$ cat src/rtl/rock_sequencer.sv
// rtl/rock_sequencer.sv - closed-loop cradle rocking mode sequencer
module rock_sequencer #(
   parameter int SETTLE_CYC = 1000,
   parameter int MAX_MODE   = 7,
   parameter int CALM_CNT   = 4,
   parameter int ALARM_CNT  = 3
) (
   input  logic       clk,
   input  logic       reset,
   input  logic       sample,
   input  logic [2:0] status,
   input  logic       gedaald,
   input  logic       gelijk,
   output logic       motor_en,
   output logic [2:0] mode,
   output logic       alarm,
   output logic [1:0] state
);

   localparam logic [1:0] IDLE   = 2'd0;
   localparam logic [1:0] SETTLE = 2'd1;
   localparam logic [1:0] EVAL   = 2'd2;

   localparam logic [15:0] RELOAD    = 16'(SETTLE_CYC - 1);
   localparam logic [2:0]  MODE_MAX  = 3'(MAX_MODE);
   localparam logic [3:0]  CALM_LIM  = 4'(CALM_CNT);
   localparam logic [3:0]  ALARM_LIM = 4'(ALARM_CNT);

   logic [2:0]  best_mode;
   logic [15:0] timer;
   logic [3:0]  calm;
   logic [3:0]  hot;
   logic [2:0]  last_status;
   logic [3:0]  calm_inc;
   logic [3:0]  hot_inc;

   assign calm_inc = calm + 4'd1;
   assign hot_inc  = (hot == 4'hf) ? 4'hf : hot + 4'd1;

   always_ff @(posedge clk or negedge reset) begin
      if (!reset) begin
         state       <= IDLE;
         motor_en    <= 1'b0;
         mode        <= 3'd0;
         alarm       <= 1'b0;
         best_mode   <= 3'd1;
         timer       <= 16'd0;
         calm        <= 4'd0;
         hot         <= 4'd0;
         last_status <= 3'd0;
      end else begin
         if (sample)
            last_status <= status;
         case (state)
            IDLE: begin
               motor_en <= 1'b0;
               mode     <= 3'd0;
               if (sample && status != 3'd0) begin
                  state    <= SETTLE;
                  mode     <= best_mode;
                  motor_en <= 1'b1;
                  timer    <= RELOAD;
                  calm     <= 4'd0;
                  hot      <= 4'd0;
               end
            end
            SETTLE: begin
               // a strobe landing on the expiry clock is deliberately dropped
               if (timer == 16'd0)
                  state <= EVAL;
               else
                  timer <= timer - 16'd1;
            end
            EVAL: begin
               if (sample) begin
                  state <= SETTLE;
                  timer <= RELOAD;
                  if (status == 3'd0) begin
                     hot <= 4'd0;
                     if (calm_inc == CALM_LIM) begin
                        state    <= IDLE;
                        motor_en <= 1'b0;
                        mode     <= 3'd0;
                        alarm    <= 1'b0;
                        calm     <= 4'd0;
                     end else begin
                        calm <= calm_inc;
                     end
                  end else if (status == 3'd7) begin
                     calm <= 4'd0;
                     hot  <= hot_inc;
                     mode <= MODE_MAX;
                     if (hot_inc >= ALARM_LIM)
                        alarm <= 1'b1;
                  end else begin
                     calm <= 4'd0;
                     hot  <= 4'd0;
                     // last_status still holds the previous sample here
                     if (gedaald)
                        best_mode <= mode;
                     else if (gelijk)
                        mode <= (mode == MODE_MAX) ? 3'd1 : mode + 3'd1;
                     else if (status > last_status)
                        mode <= best_mode;
                  end
               end
            end
            default: state <= IDLE;
         endcase
      end
   end

endmodule

$ cat config.mk
export PLATFORM = ihp-sg13g2
export DESIGN_NAME = rock_sequencer
export DESIGN_NICKNAME = d
export VERILOG_FILES = /design/src/rtl/rock_sequencer.sv
export SDC_FILE = /design/constraint.sdc
export NUM_CORES = 1
export LEC_CHECK = 0
export ABC_AREA = 1
export BUFFER_PORTS_ARGS = -buffer_cell sg13g2_buf_1
export CORE_MARGIN = 25
export CORE_UTILIZATION = 58
export DETAILED_ROUTE_END_ITERATION = 7
export GPL_TIMING_DRIVEN = 1
export PLACE_DENSITY_LB_ADDON = 0.3
export SLEW_MARGIN = 30
export SYNTH_ARGS = -nofsm -noshare
export SYNTH_HDL_FRONTEND = slang
export SYNTH_SLANG_ARGS = --single-unit
export TNS_END_PERCENT = 10
$ cat constraint.sdc
create_clock -name clk -period 5.1 [get_ports clk]
set_clock_uncertainty 0.15 [all_clocks]
set_input_delay 0.255 -clock clk [delete_from_list [all_inputs] [get_ports clk]]
set_output_delay 0.255 -clock clk [all_outputs]
set_load 0.005 [all_outputs]
==> run summary, run 1 <==
### CTS
• **buffer cell driving the clock tree root** sg13g2_buf_4
• **clock tree from TritonCTS** built
• **TritonCTS Buffers** 9
• **clk slew on worst S/H paths** 0.04 ns
• **PostCTS Resize Cnt** 0
• **total of hold buffers inserted after clock tree synthesis** 0
• **Clk Latency, worst-skew pair** 0.22 ns
• **post-CTS setup buffer count** 0
• **H-Tree Depth** 3
• **number of clock sinks** 37
• **maximum clock insertion buffer count** 2

### STA
• **max-fanout violation count** 0
• **Final Slew Violations** 0
• **post-route clock period utilization** 0.391
• **f_max** 0.501 GHz
• **setup TNS** 0 ns
• **final setup fails** 0
• **post-route minimum period** 2.00 ns
• **setup repair after global routing missed its margin** no
• **Max-slew headroom** 0.893
• **Slew @ Worst Pin** 0.269 ns
• **final hold viol count** 0

### GRT
• **first-pass GRT wire length** 9450 um
• **largest net degree at the start of global routing** 9
• **grt total ovfl** 0
• **Tot GR Track Use** 0.0479
• **vias in the first global route** 1735
• **initial antenna violation count** 0

### Setup path
• **r2r startpoint** timer[0]
• **Critical Path Source Type** flip-flop
• **FF-to-FF path depth** 11
• **Crit. End Element** flip-flop
• **arrival time at the worst endpoint** 1.95 ns
• **critical path peak fanout** 7
• **CP required** 5.05 ns
• **worst reg2reg path endpoint** timer[15]
• **class of the most critical setup path** flip-flop to flip-flop
• **Reg2Reg Setup Slack** 3.10 ns

### Layout
• **footprint of the multi-input gates** 1590 sq um
• **fin cells** 306
• **Final Net Count** 313
• **share of layout cells above drive strength 1** 0.0588
• **Seq. cell area** 1810 sq um
• **Area Growth Syn to Fin** 8.27%
• **filler instances** 322
• **Antenna Diode Count** 0
• **Non-Filler Cell Area, Final** 3990 sq um

### Drt
• **detailed-router iteration count before antenna repair** 4
• **overall via count from detail_route** 1788
• **DRC violation count after routing** 0
• **total wire length** 5720 um
• **routed len/inst** 18.7 um
• **count of routing violations after the opening detailed-route iteration** 132
• **post-detailed-route count of antenna-violating nets** 0
• **drt via density** 5.84

### Logic synthesis
• **top_reg_cell synth** sg13g2_dfrbpq_1
• **Synthesis Warnings** 1
• **syn avg cell area** 13.7 sq um
• **cell count after synthesis** 270
• **Post-Synthesis Cell Area** 3690 sq um
• **share of the yosys chip area belonging to registers** 0.492
• **Synthesized Nets** 278
• **number of flip-flops and latches in the synthesized netlist** 37
• **number of different library cells in the post-synthesis netlist** 22

### Run
• **number of max-cap violations** 0

### Floorplanning
• **Die Ht** 130 um
• **Site Rows** 20
• **die area** 16800 sq um
• **horizontal die dimension** 130 um
• **I/O pin total** 15
• **Well-Tap Cells** 0
• **Starting Density** 0.616
• **CORE AREA** 5990 sq um

### Status
• **status** finished clean

### Place
• **final weighted congestion in routability-driven placement** 0.473
• **dpl cell area** 3840 sq um
• **HPWL after detailed placement** 4410 um
• **count of buffers from port buffering** 14
• **# placed instances** 294

### Hold path
• **Worst Hold End** last_status[0]
• **startpoint of the tightest hold check path** status[0]
• **worst hold stages** 3
• **class of the tightest hold or removal check** primary input to flip-flop

### Power and ir drop
• **static leakage power** 139 nW
• **worst voltage drop across the vdd grid** 0.00179 V
• **ratio of total power to cell area** 212 nW/um^2
• **power after layout** 0.845 mW

-- layout make-up --
cell class,instances,share of cell area
Sequential cell,37,0.454
Multi-Input combinational cell,186,0.400
Inverter,44,0.0605
Timing Repair Buffer,27,0.0491
Clock buffer,9,0.0327
Clock inverter,3,0.00409
-- through the flow --
step | util | setup WS (ns) | hold WS, ns
after CTS | 0.667 | 3.10 | 0.0885
after global placement | 0.642 | 3.18 | 0.122
final | 0.667 | 3.10 | 0.101
after floorplan | - | 3.32 | 0.111
after global routing | 0.667 | 2.89 | 0.0964
after detailed placement | 0.642 | 3.11 | 0.140
-- placed cells by master, fill, tap and decap left out --
cell type	instances
sg13g2_buf_4	9
sg13g2_and3_1	1
sg13g2_nor3_2	2
sg13g2_nand3_1	21
sg13g2_o21ai_1	11
sg13g2_a21oi_1	33
sg13g2_a221oi_1	1
sg13g2_nor2_2	3
sg13g2_nand2_1	47
sg13g2_nand2b_1	3
sg13g2_buf_1	27
sg13g2_nor2_1	34
sg13g2_a21o_1	1
sg13g2_nand2_2	3
sg13g2_nor4_1	1
sg13g2_inv_2	1
sg13g2_nor3_1	10
sg13g2_nand4_1	5
sg13g2_inv_1	46
sg13g2_dfrbpq_1	37
sg13g2_a22oi_1	3
sg13g2_nor2b_1	7
-- routing by layer --
layer / GRT usage / up-vias / share of wire / routed length, um
Metal2: 0.126 / 772 / 0.55 / 3120
Metal5: 0 / - / 0 / 0
Metal4: 0.000265 / 0 / 0.030 / 171
Metal3: 0.0715 / 37 / 0.42 / 2430
Metal1: - / 979 / - / -
-- worst max-delay path by stage --
stage / slack (ns) / start / cells past startpoint / endpoint
3_3_place_gp: 3.18 / timer[0] / 11 / timer[0]
5_1_grt: 2.89 / timer[0] / 11 / timer[14]
4_1_cts: 3.10 / timer[0] / 11 / timer[15]
6_report: 3.10 / timer[0] / 11 / timer[15]
2_1_floorplan: 3.32 / timer[0] / 11 / timer[14]
3_5_place_dp: 3.11 / timer[0] / 11 / timer[0]
-- critical path: stages, from the launching register on --
cell,delay (ns)
sg13g2_dfrbpq_1,0.22
sg13g2_nor2_2,0.10
sg13g2_nand4_1,0.21
sg13g2_nor3_2,0.12
sg13g2_nand4_1,0.22
sg13g2_nor3_2,0.18
sg13g2_nand4_1,0.22
sg13g2_nand2_2,0.07
sg13g2_nand2_2,0.11
sg13g2_buf_1,0.16
sg13g2_nand2_1,0.07
sg13g2_nand2_1,0.04
-- logic make-up (layout without fill, tap and decap cells) --
kind of cell | after synthesis | in the layout | share of synthesized area
compound gates | 49 | 49 | 0.124
flops | 37 | 37 | 0.492
buf+inv | 47 | 83 | 0.0758
simple gates | 137 | 137 | 0.308
-- sequential cells by signal, indices dropped and copies added, names as in the netlist --
| name | flops |
|---|---|
| timer | 16 |
| calm | 4 |
| hot | 4 |
| best_mode | 3 |
| last_status | 3 |
| mode | 3 |
| state | 2 |
| alarm | 1 |
| motor_en | 1 |
-- cells in the mapped netlist (2+ instances only) --
master	number	area, sq um
sg13g2_nand2_1	47	341
sg13g2_a22oi_1	3	32.5
sg13g2_dfrbpq_1	37	1810
sg13g2_nor3_1	10	90.7
sg13g2_inv_1	43	234
sg13g2_buf_1	2	14.5
sg13g2_nor2_2	3	32.7
sg13g2_nor2b_1	7	63.5
sg13g2_nand4_1	5	54.4
sg13g2_nor3_2	2	32.7
sg13g2_nor2_1	34	247
sg13g2_a21oi_1	33	299
sg13g2_o21ai_1	11	99.8
sg13g2_nand2_2	3	32.7
sg13g2_nand3_1	21	191
sg13g2_nand2b_1	3	27.2
-- power by group --
part | total [mW] | internal (mW) | switching [mW]
registers | 0.505 | 0.471 | 0.0331
clock network | 0.133 | 0.0664 | 0.0662
logic | 0.207 | 0.0681 | 0.139
No activity file was read; power rests on OpenSTA's default activity.
==> run 2, diff against run 1 <==
--- a/config.mk
+++ b/config.mk
@@ -8,7 +8,7 @@
 export ABC_AREA = 1
 export BUFFER_PORTS_ARGS = -buffer_cell sg13g2_buf_1
 export CORE_MARGIN = 25
-export CORE_UTILIZATION = 58
+export CORE_UTILIZATION = 54
 export DETAILED_ROUTE_END_ITERATION = 7
 export GPL_TIMING_DRIVEN = 1
 export PLACE_DENSITY_LB_ADDON = 0.3
==> constraint.sdc (replaced) <==
create_clock -name clk -period 1.63 [get_ports clk]
set_clock_uncertainty 0.15 [all_clocks]
set_input_delay 0.0815 -clock clk [delete_from_list [all_inputs] [get_ports clk]]
set_output_delay 0.0815 -clock clk [all_outputs]
set_load 0.005 [all_outputs]
==> run 2 against run 1 <==
Clock-buffer cell count is the same; sequential power grew to 3.1 times the previous value; worst setup slack lost 3.0 ns; worst hold slack lost 0.052 ns; combinational power grew to 3.6 times the previous value; fmax grew 28%; critical path depth is the same; total power grew to 3.2 times the previous value; wire length grew 1.6%; utilization shrank 1.6 points; sequential share of layout area shrank 2.5 points; via count grew 1.8%; critical endpoint is now timer[0]; largest cell class unchanged.
==> run summary, run 2 (synthesized netlist as in run 1, its figures left out) <==
### Status
• **status** finished clean, unchanged

### CTS
• **TritonCTS Buffers** 9, unchanged
• **maximum clock insertion buffer count** 2, unchanged
• **H-Tree Depth** 3, unchanged
• **buffer cell driving the clock tree root** sg13g2_buf_4, unchanged
• **Clk Latency, worst-skew pair** 0.23 ns, was 0.22 ns
• **clk slew on worst S/H paths** 0.04 ns, about the same
• **number of clock sinks** 37, unchanged
• **clock tree from TritonCTS** built, unchanged

### STA
• **worst setup slack after layout** 0.0746 ns, was 3.10 ns
• **Max-slew headroom** 0.906, was 0.893
• **setup TNS** 0 ns, unchanged
• **setup repair after global routing missed its margin** yes, was no
• **post-route clock period utilization** 0.954, was 0.391
• **f_max** 0.643 GHz, was 0.501 GHz
• **post-route minimum period** 1.56 ns, was 2.00 ns
• **final setup fails** 0, unchanged
• **Hold Worst Slack** 0.0490 ns, was 0.101 ns
• **Final Slew Violations** 0, unchanged
• **final hold viol count** 0, unchanged
• **Slew @ Worst Pin** 0.235 ns, was 0.269 ns
• **max-fanout violation count** 0, unchanged

### Layout
• **register ranked first by flip-flop count** timer, unchanged
• **most common library cell in the layout ignoring fill and taps** sg13g2_inv_1, was sg13g2_nand2_1
• **Antenna Diode Count** 0, unchanged
• **Largest register FFs** 16, unchanged
• **Non-Filler Cell Area, Final** 4240 sq um, was 3990 sq um
• **Area Growth Syn to Fin** 15.0%, was 8.27%
• **filler instances** 340, was 322
• **largest registers ranked by flip-flop count** timer (16), calm (4), hot (4), unchanged
• **fin util** 0.651, was 0.667
• **Final Net Count** 331, was 313
• **fin cells** 324, was 306
• **top library cells by usage in the layout, fill and taps aside** 44 x sg13g2_inv_1, 43 x sg13g2_nand2_1, 36 x sg13g2_buf_1, was 47 x sg13g2_nand2_1, 46 x sg13g2_inv_1, 37 x sg13g2_dfrbpq_1
• **share of layout cells above drive strength 1** 0.114, was 0.0588
• **Seq. cell area** 1820 sq um, was 1810 sq um
• **footprint of the multi-input gates** 1630 sq um, was 1590 sq um

### Drt
• **post-detailed-route count of antenna-violating nets** 0, unchanged
• **drt via density** 5.62, was 5.84
• **total wire length** 5810 um, was 5720 um
• **routed len/inst** 17.9 um, was 18.7 um
• **DRC violation count after routing** 0, unchanged
• **count of routing violations after the opening detailed-route iteration** 81, was 132
• **routed wl Metal4** 147 um, was 171 um
• **Metal2 routed wirelength after detailed routing** 3230 um, was 3120 um
• **overall via count from detail_route** 1821, was 1788
• **detailed-router iteration count before antenna repair** 4, unchanged
• **Routed Metal3 length** 2440 um, was 2430 um

### Hold path
• **class of the tightest hold or removal check** primary input to flip-flop, unchanged

### Setup path
• **Reg2Reg Setup Slack** 0.07 ns, was 3.10 ns
• **Crit. End Element** flip-flop, unchanged
• **class of the most critical setup path** flip-flop to flip-flop, unchanged
• **FF-to-FF path depth** 11, unchanged
• **critical path peak fanout** 5, was 7
• **Setup crit start** timer[0], unchanged
• **last element of the critical path** timer[0], was timer[15]
• **worst reg2reg path endpoint** timer[0], was timer[15]
• **r2r startpoint** timer[0], unchanged
• **CP required** 1.59 ns, was 5.05 ns
• **arrival time at the worst endpoint** 1.52 ns, was 1.95 ns
• **Critical Path Source Type** flip-flop, unchanged

### Floorplanning
• **die area** 17600 sq um, was 16800 sq um
• **CORE AREA** 6520 sq um, was 5990 sq um
• **Site Rows** 21, was 20
• **Starting Density** 0.566, was 0.616
• **I/O pin total** 15, unchanged
• **Well-Tap Cells** 0, unchanged
• **Die Ht** 133 um, was 130 um
• **horizontal die dimension** 133 um, was 130 um

### Place
• **count of buffers from port buffering** 14, unchanged
• **dpl cell area** 3910 sq um, was 3840 sq um
• **final weighted congestion in routability-driven placement** 0.465, was 0.473
• **HPWL after detailed placement** 4390 um, was 4410 um
• **placement-stage worst setup slack** 0.0185 ns, was 3.11 ns
• **# placed instances** 302, was 294

### GRT
• **Tot GR Track Use** 0.0488, was 0.0479
• **initial antenna violation count** 0, unchanged
• **largest net degree at the start of global routing** 9, unchanged
• **vias in the first global route** 1830, was 1735
• **first-pass GRT wire length** 9860 um, was 9450 um
• **grt total ovfl** 0, unchanged

### Run
• **number of max-cap violations** 0, unchanged

### Power and ir drop
• **static leakage power** 161 nW, was 139 nW
• **ratio of total power to cell area** 643 nW/um^2, was 212 nW/um^2
• **worst voltage drop across the vdd grid** 0.00606 V, was 0.00179 V
• **power after layout** 2.73 mW, was 0.845 mW

==> run 2: layout make-up <==
cell class,count,share of cell area
clock inverter,3,0.00385
multi-input combinational,186,0.384
clock buffer,9,0.0308
inverter,44,0.0578
timing repair buffer,45,0.0941
sequential,37,0.429
==> run 2: metal layers <==
metal | global-route usage | vias up | share of wire
Metal4 | 0 | 0 | 0.025
Metal5 | 0 | - | 0
Metal3 | 0.0747 | 35 | 0.42
Metal2 | 0.126 | 772 | 0.56
Metal1 | - | 1014 | -
==> run 2: worst min-delay path by stage <==
stage	to	start	slack, ns	cells past startpoint
finish	best_mode[0]	gedaald	0.05	4
global route	best_mode[0]	gedaald	0.07	4
CTS	mode[2]	reset	0.002	1
detailed placement	calm[1]	calm[1]	0.13	2
global placement	calm[1]	calm[1]	0.12	2
floorplan	alarm	reset	0.03	0
==> run 2: where the power goes <==
part           switching (mW)  internal [mW]
combinational           0.460          0.285
clock                   0.203          0.207
sequential             0.0926           1.48
==> run 2: critical path, stage by stage (launching register included) <==
cell	delay, ns
sg13g2_dfrbpq_2	0.19
sg13g2_nor2_2	0.06
sg13g2_nand4_1	0.14
sg13g2_nor3_2	0.11
sg13g2_nand4_1	0.16
sg13g2_nor3_2	0.11
sg13g2_nand4_1	0.16
sg13g2_nand2_2	0.06
sg13g2_nand2_2	0.09
sg13g2_buf_4	0.11
sg13g2_nor2_1	0.06
sg13g2_nor2b_1	0.04
==> run 2: repair_timing <==
item                       4_1_cts  5_1_grt
setup buffers                    0        5
setup endpoints to repair        0       23
hold endpoints to repair         5        3
hold buffers                     4        1
gates resized for setup          0       18
==> run 3, diff against run 2 <==
==> constraint.sdc (replaced) <==
create_clock -name clk -period 1.63 [get_ports clk]
set_clock_uncertainty 0.15 [all_clocks]
set_input_delay 0.0815 -clock clk [delete_from_list [all_inputs] [get_ports clk]]
set_output_delay 0.0815 -clock clk [all_outputs]
set_load 0.05 [all_outputs]
==> run 3 against run 2 <==
Final cell count decreased by 1.5%; via count increased by 2.4%; first-iteration DRC count increased by 52%; critical path depth unchanged; critical path type unchanged; die area unchanged; highest routed layer unchanged.
==> run summary, run 3 (synthesized netlist as in run 1, its figures left out) <==
### Status
• **status** finished clean, unchanged

### CTS
• **maximum clock insertion buffer count** 2, unchanged
• **H-Tree Depth** 3, unchanged
• **number of clock sinks** 37, unchanged
• **clock tree from TritonCTS** built, unchanged
• **TritonCTS Buffers** 9, unchanged
• **Clk Latency, worst-skew pair** 0.23 ns, about the same
• **buffer cell driving the clock tree root** sg13g2_buf_4, unchanged
• **clk slew on worst S/H paths** 0.04 ns, about the same
• **post-CTS setup buffer count** 0, unchanged

### Setup path
• **class of the most critical setup path** flip-flop to flip-flop, unchanged
• **FF-to-FF path depth** 11, unchanged
• **Reg2Reg Setup Slack** 0.02 ns, was 0.07 ns
• **Crit. End Element** flip-flop, unchanged
• **worst reg2reg path endpoint** timer[2], was timer[0]
• **critical path peak fanout** 6, was 5
• **arrival time at the worst endpoint** 1.57 ns, was 1.52 ns
• **CP required** 1.59 ns, about the same
• **Critical Path Source Type** flip-flop, unchanged
• **r2r startpoint** timer[0], unchanged

### Place
• **# placed instances** 303, was 302
• **placement-stage worst setup slack** 0.0514 ns, was 0.0185 ns
• **count of buffers from port buffering** 14, unchanged
• **dpl cell area** 3930 sq um, was 3910 sq um
• **HPWL after detailed placement** 4500 um, was 4390 um
• **final weighted congestion in routability-driven placement** 0.465, about the same

### Floorplanning
• **horizontal die dimension** 133 um, unchanged
• **Site Rows** 21, unchanged
• **Starting Density** 0.566, unchanged
• **Well-Tap Cells** 0, unchanged
• **CORE AREA** 6520 sq um, unchanged
• **die area** 17600 sq um, unchanged
• **I/O pin total** 15, unchanged
• **Die Ht** 133 um, unchanged

### STA
• **setup TNS** 0 ns, unchanged
• **setup repair after global routing missed its margin** yes, unchanged
• **post-route minimum period** 1.61 ns, was 1.56 ns
• **Hold Worst Slack** 0.0107 ns, was 0.0490 ns
• **f_max** 0.621 GHz, was 0.643 GHz
• **worst setup slack after layout** 0.0210 ns, was 0.0746 ns
• **final setup fails** 0, unchanged
• **post-route clock period utilization** 0.987, was 0.954
• **Final Slew Violations** 0, unchanged
• **Slew @ Worst Pin** 0.234 ns, was 0.235 ns
• **max-fanout violation count** 0, unchanged
• **final hold viol count** 0, unchanged
• **Max-slew headroom** 0.907, was 0.906

### Drt
• **DRC violation count after routing** 0, unchanged
• **overall via count from detail_route** 1864, was 1821
• **detailed-router iteration count before antenna repair** 4, unchanged
• **total wire length** 5910 um, was 5810 um
• **routed len/inst** 18.5 um, was 17.9 um
• **count of routing violations after the opening detailed-route iteration** 123, was 81
• **post-detailed-route count of antenna-violating nets** 0, unchanged
• **drt via density** 5.84, was 5.62

### Layout
• **register ranked first by flip-flop count** timer, unchanged
• **largest registers ranked by flip-flop count** timer (16), calm (4), hot (4), unchanged
• **fin cells** 319, was 324
• **Area Growth Syn to Fin** 12.4%, was 15.0%
• **Antenna Diode Count** 0, unchanged
• **Largest register FFs** 16, unchanged
• **Final Net Count** 326, was 331
• **share of layout cells above drive strength 1** 0.0721, was 0.114
• **top library cells by usage in the layout, fill and taps aside** 47 x sg13g2_nand2_1, 46 x sg13g2_inv_1, 37 x sg13g2_dfrbpq_1, was 44 x sg13g2_inv_1, 43 x sg13g2_nand2_1, 36 x sg13g2_buf_1
• **most common library cell in the layout ignoring fill and taps** sg13g2_nand2_1, was sg13g2_inv_1
• **fin util** 0.636, was 0.651
• **Non-Filler Cell Area, Final** 4140 sq um, was 4240 sq um

### Power and ir drop
• **worst voltage drop across the vdd grid** 0.00660 V, was 0.00606 V
• **ratio of total power to cell area** 676 nW/um^2, was 643 nW/um^2
• **power after layout** 2.80 mW, was 2.73 mW
• **static leakage power** 165 nW, was 161 nW

### GRT
• **vias in the first global route** 1807, was 1830
• **first-pass GRT wire length** 9890 um, was 9860 um
• **grt total ovfl** 0, unchanged
• **initial antenna violation count** 0, unchanged
• **largest net degree at the start of global routing** 9, unchanged
• **Tot GR Track Use** 0.0496, was 0.0488

### Run
• **number of max-cap violations** 0, unchanged

### Hold path
• **class of the tightest hold or removal check** primary input to asynchronous set/reset pin, was primary input to flip-flop

## run 3: changes by cell type in the layout (fill, tap and decap cells not counted), sizes merged
cell	change
buf	-4
dlygate4sd3	-1
## run 3: how the worst max path moves through the flow
stage                     cells past startpoint   endpoint     start
after global routing                         11   timer[7]  timer[0]
final                                        11   timer[2]  timer[0]
after global placement                       10   timer[4]  timer[2]
after CTS                                    10   timer[4]  timer[2]
after detailed placement                     10   timer[4]  timer[2]
after floorplan                              11  timer[14]  timer[0]
## run 3: timing repair
item,in CTS,in global routing
hold buffers,4,0
resized for setup,0,2
setup endpoints to repair,0,19
hold endpoints to repair,4,0
## run 3: power by group
part / internal (mW) / total (mW) / switching (mW)
Clock: 0.208 / 0.417 / 0.210
Sequential: 1.47 / 1.57 / 0.0927
Combinational: 0.254 / 0.816 / 0.562
Total: 1.94 / 2.80 / 0.864
## run 3: critical path, cell delays in order (launching register included)
cell and delay, ns:
sg13g2_dfrbpq_1 0.19, sg13g2_nor2_2 0.07, sg13g2_nand4_1 0.15, sg13g2_nor3_2 0.11
sg13g2_nand4_1 0.17, sg13g2_nor3_2 0.11, sg13g2_nand4_1 0.17, sg13g2_nand2_2 0.06
sg13g2_nand2_2 0.10, sg13g2_buf_4 0.12, sg13g2_nor2_1 0.06, sg13g2_nor2b_1 0.04
## run 3: layout make-up
type / count / area [sq um]
multi-input combinational: 186 / 1600
fill: 348 / 2370
clock inverter: 3 / 16.3
sequential: 37 / 1810
timing repair buffer: 40 / 345
inverter: 44 / 241
clock buffer: 9 / 131
## run 3: routing by layer
layer / global-route usage / vias up / part of all wire / wire length [um]
Metal1: - / 1005 / - / -
Metal2: 0.130 / 809 / 0.53 / 3100
Metal3: 0.0747 / 50 / 0.43 / 2540
Metal4: 0 / 0 / 0.044 / 262
Metal5: 0 / - / 0 / 0
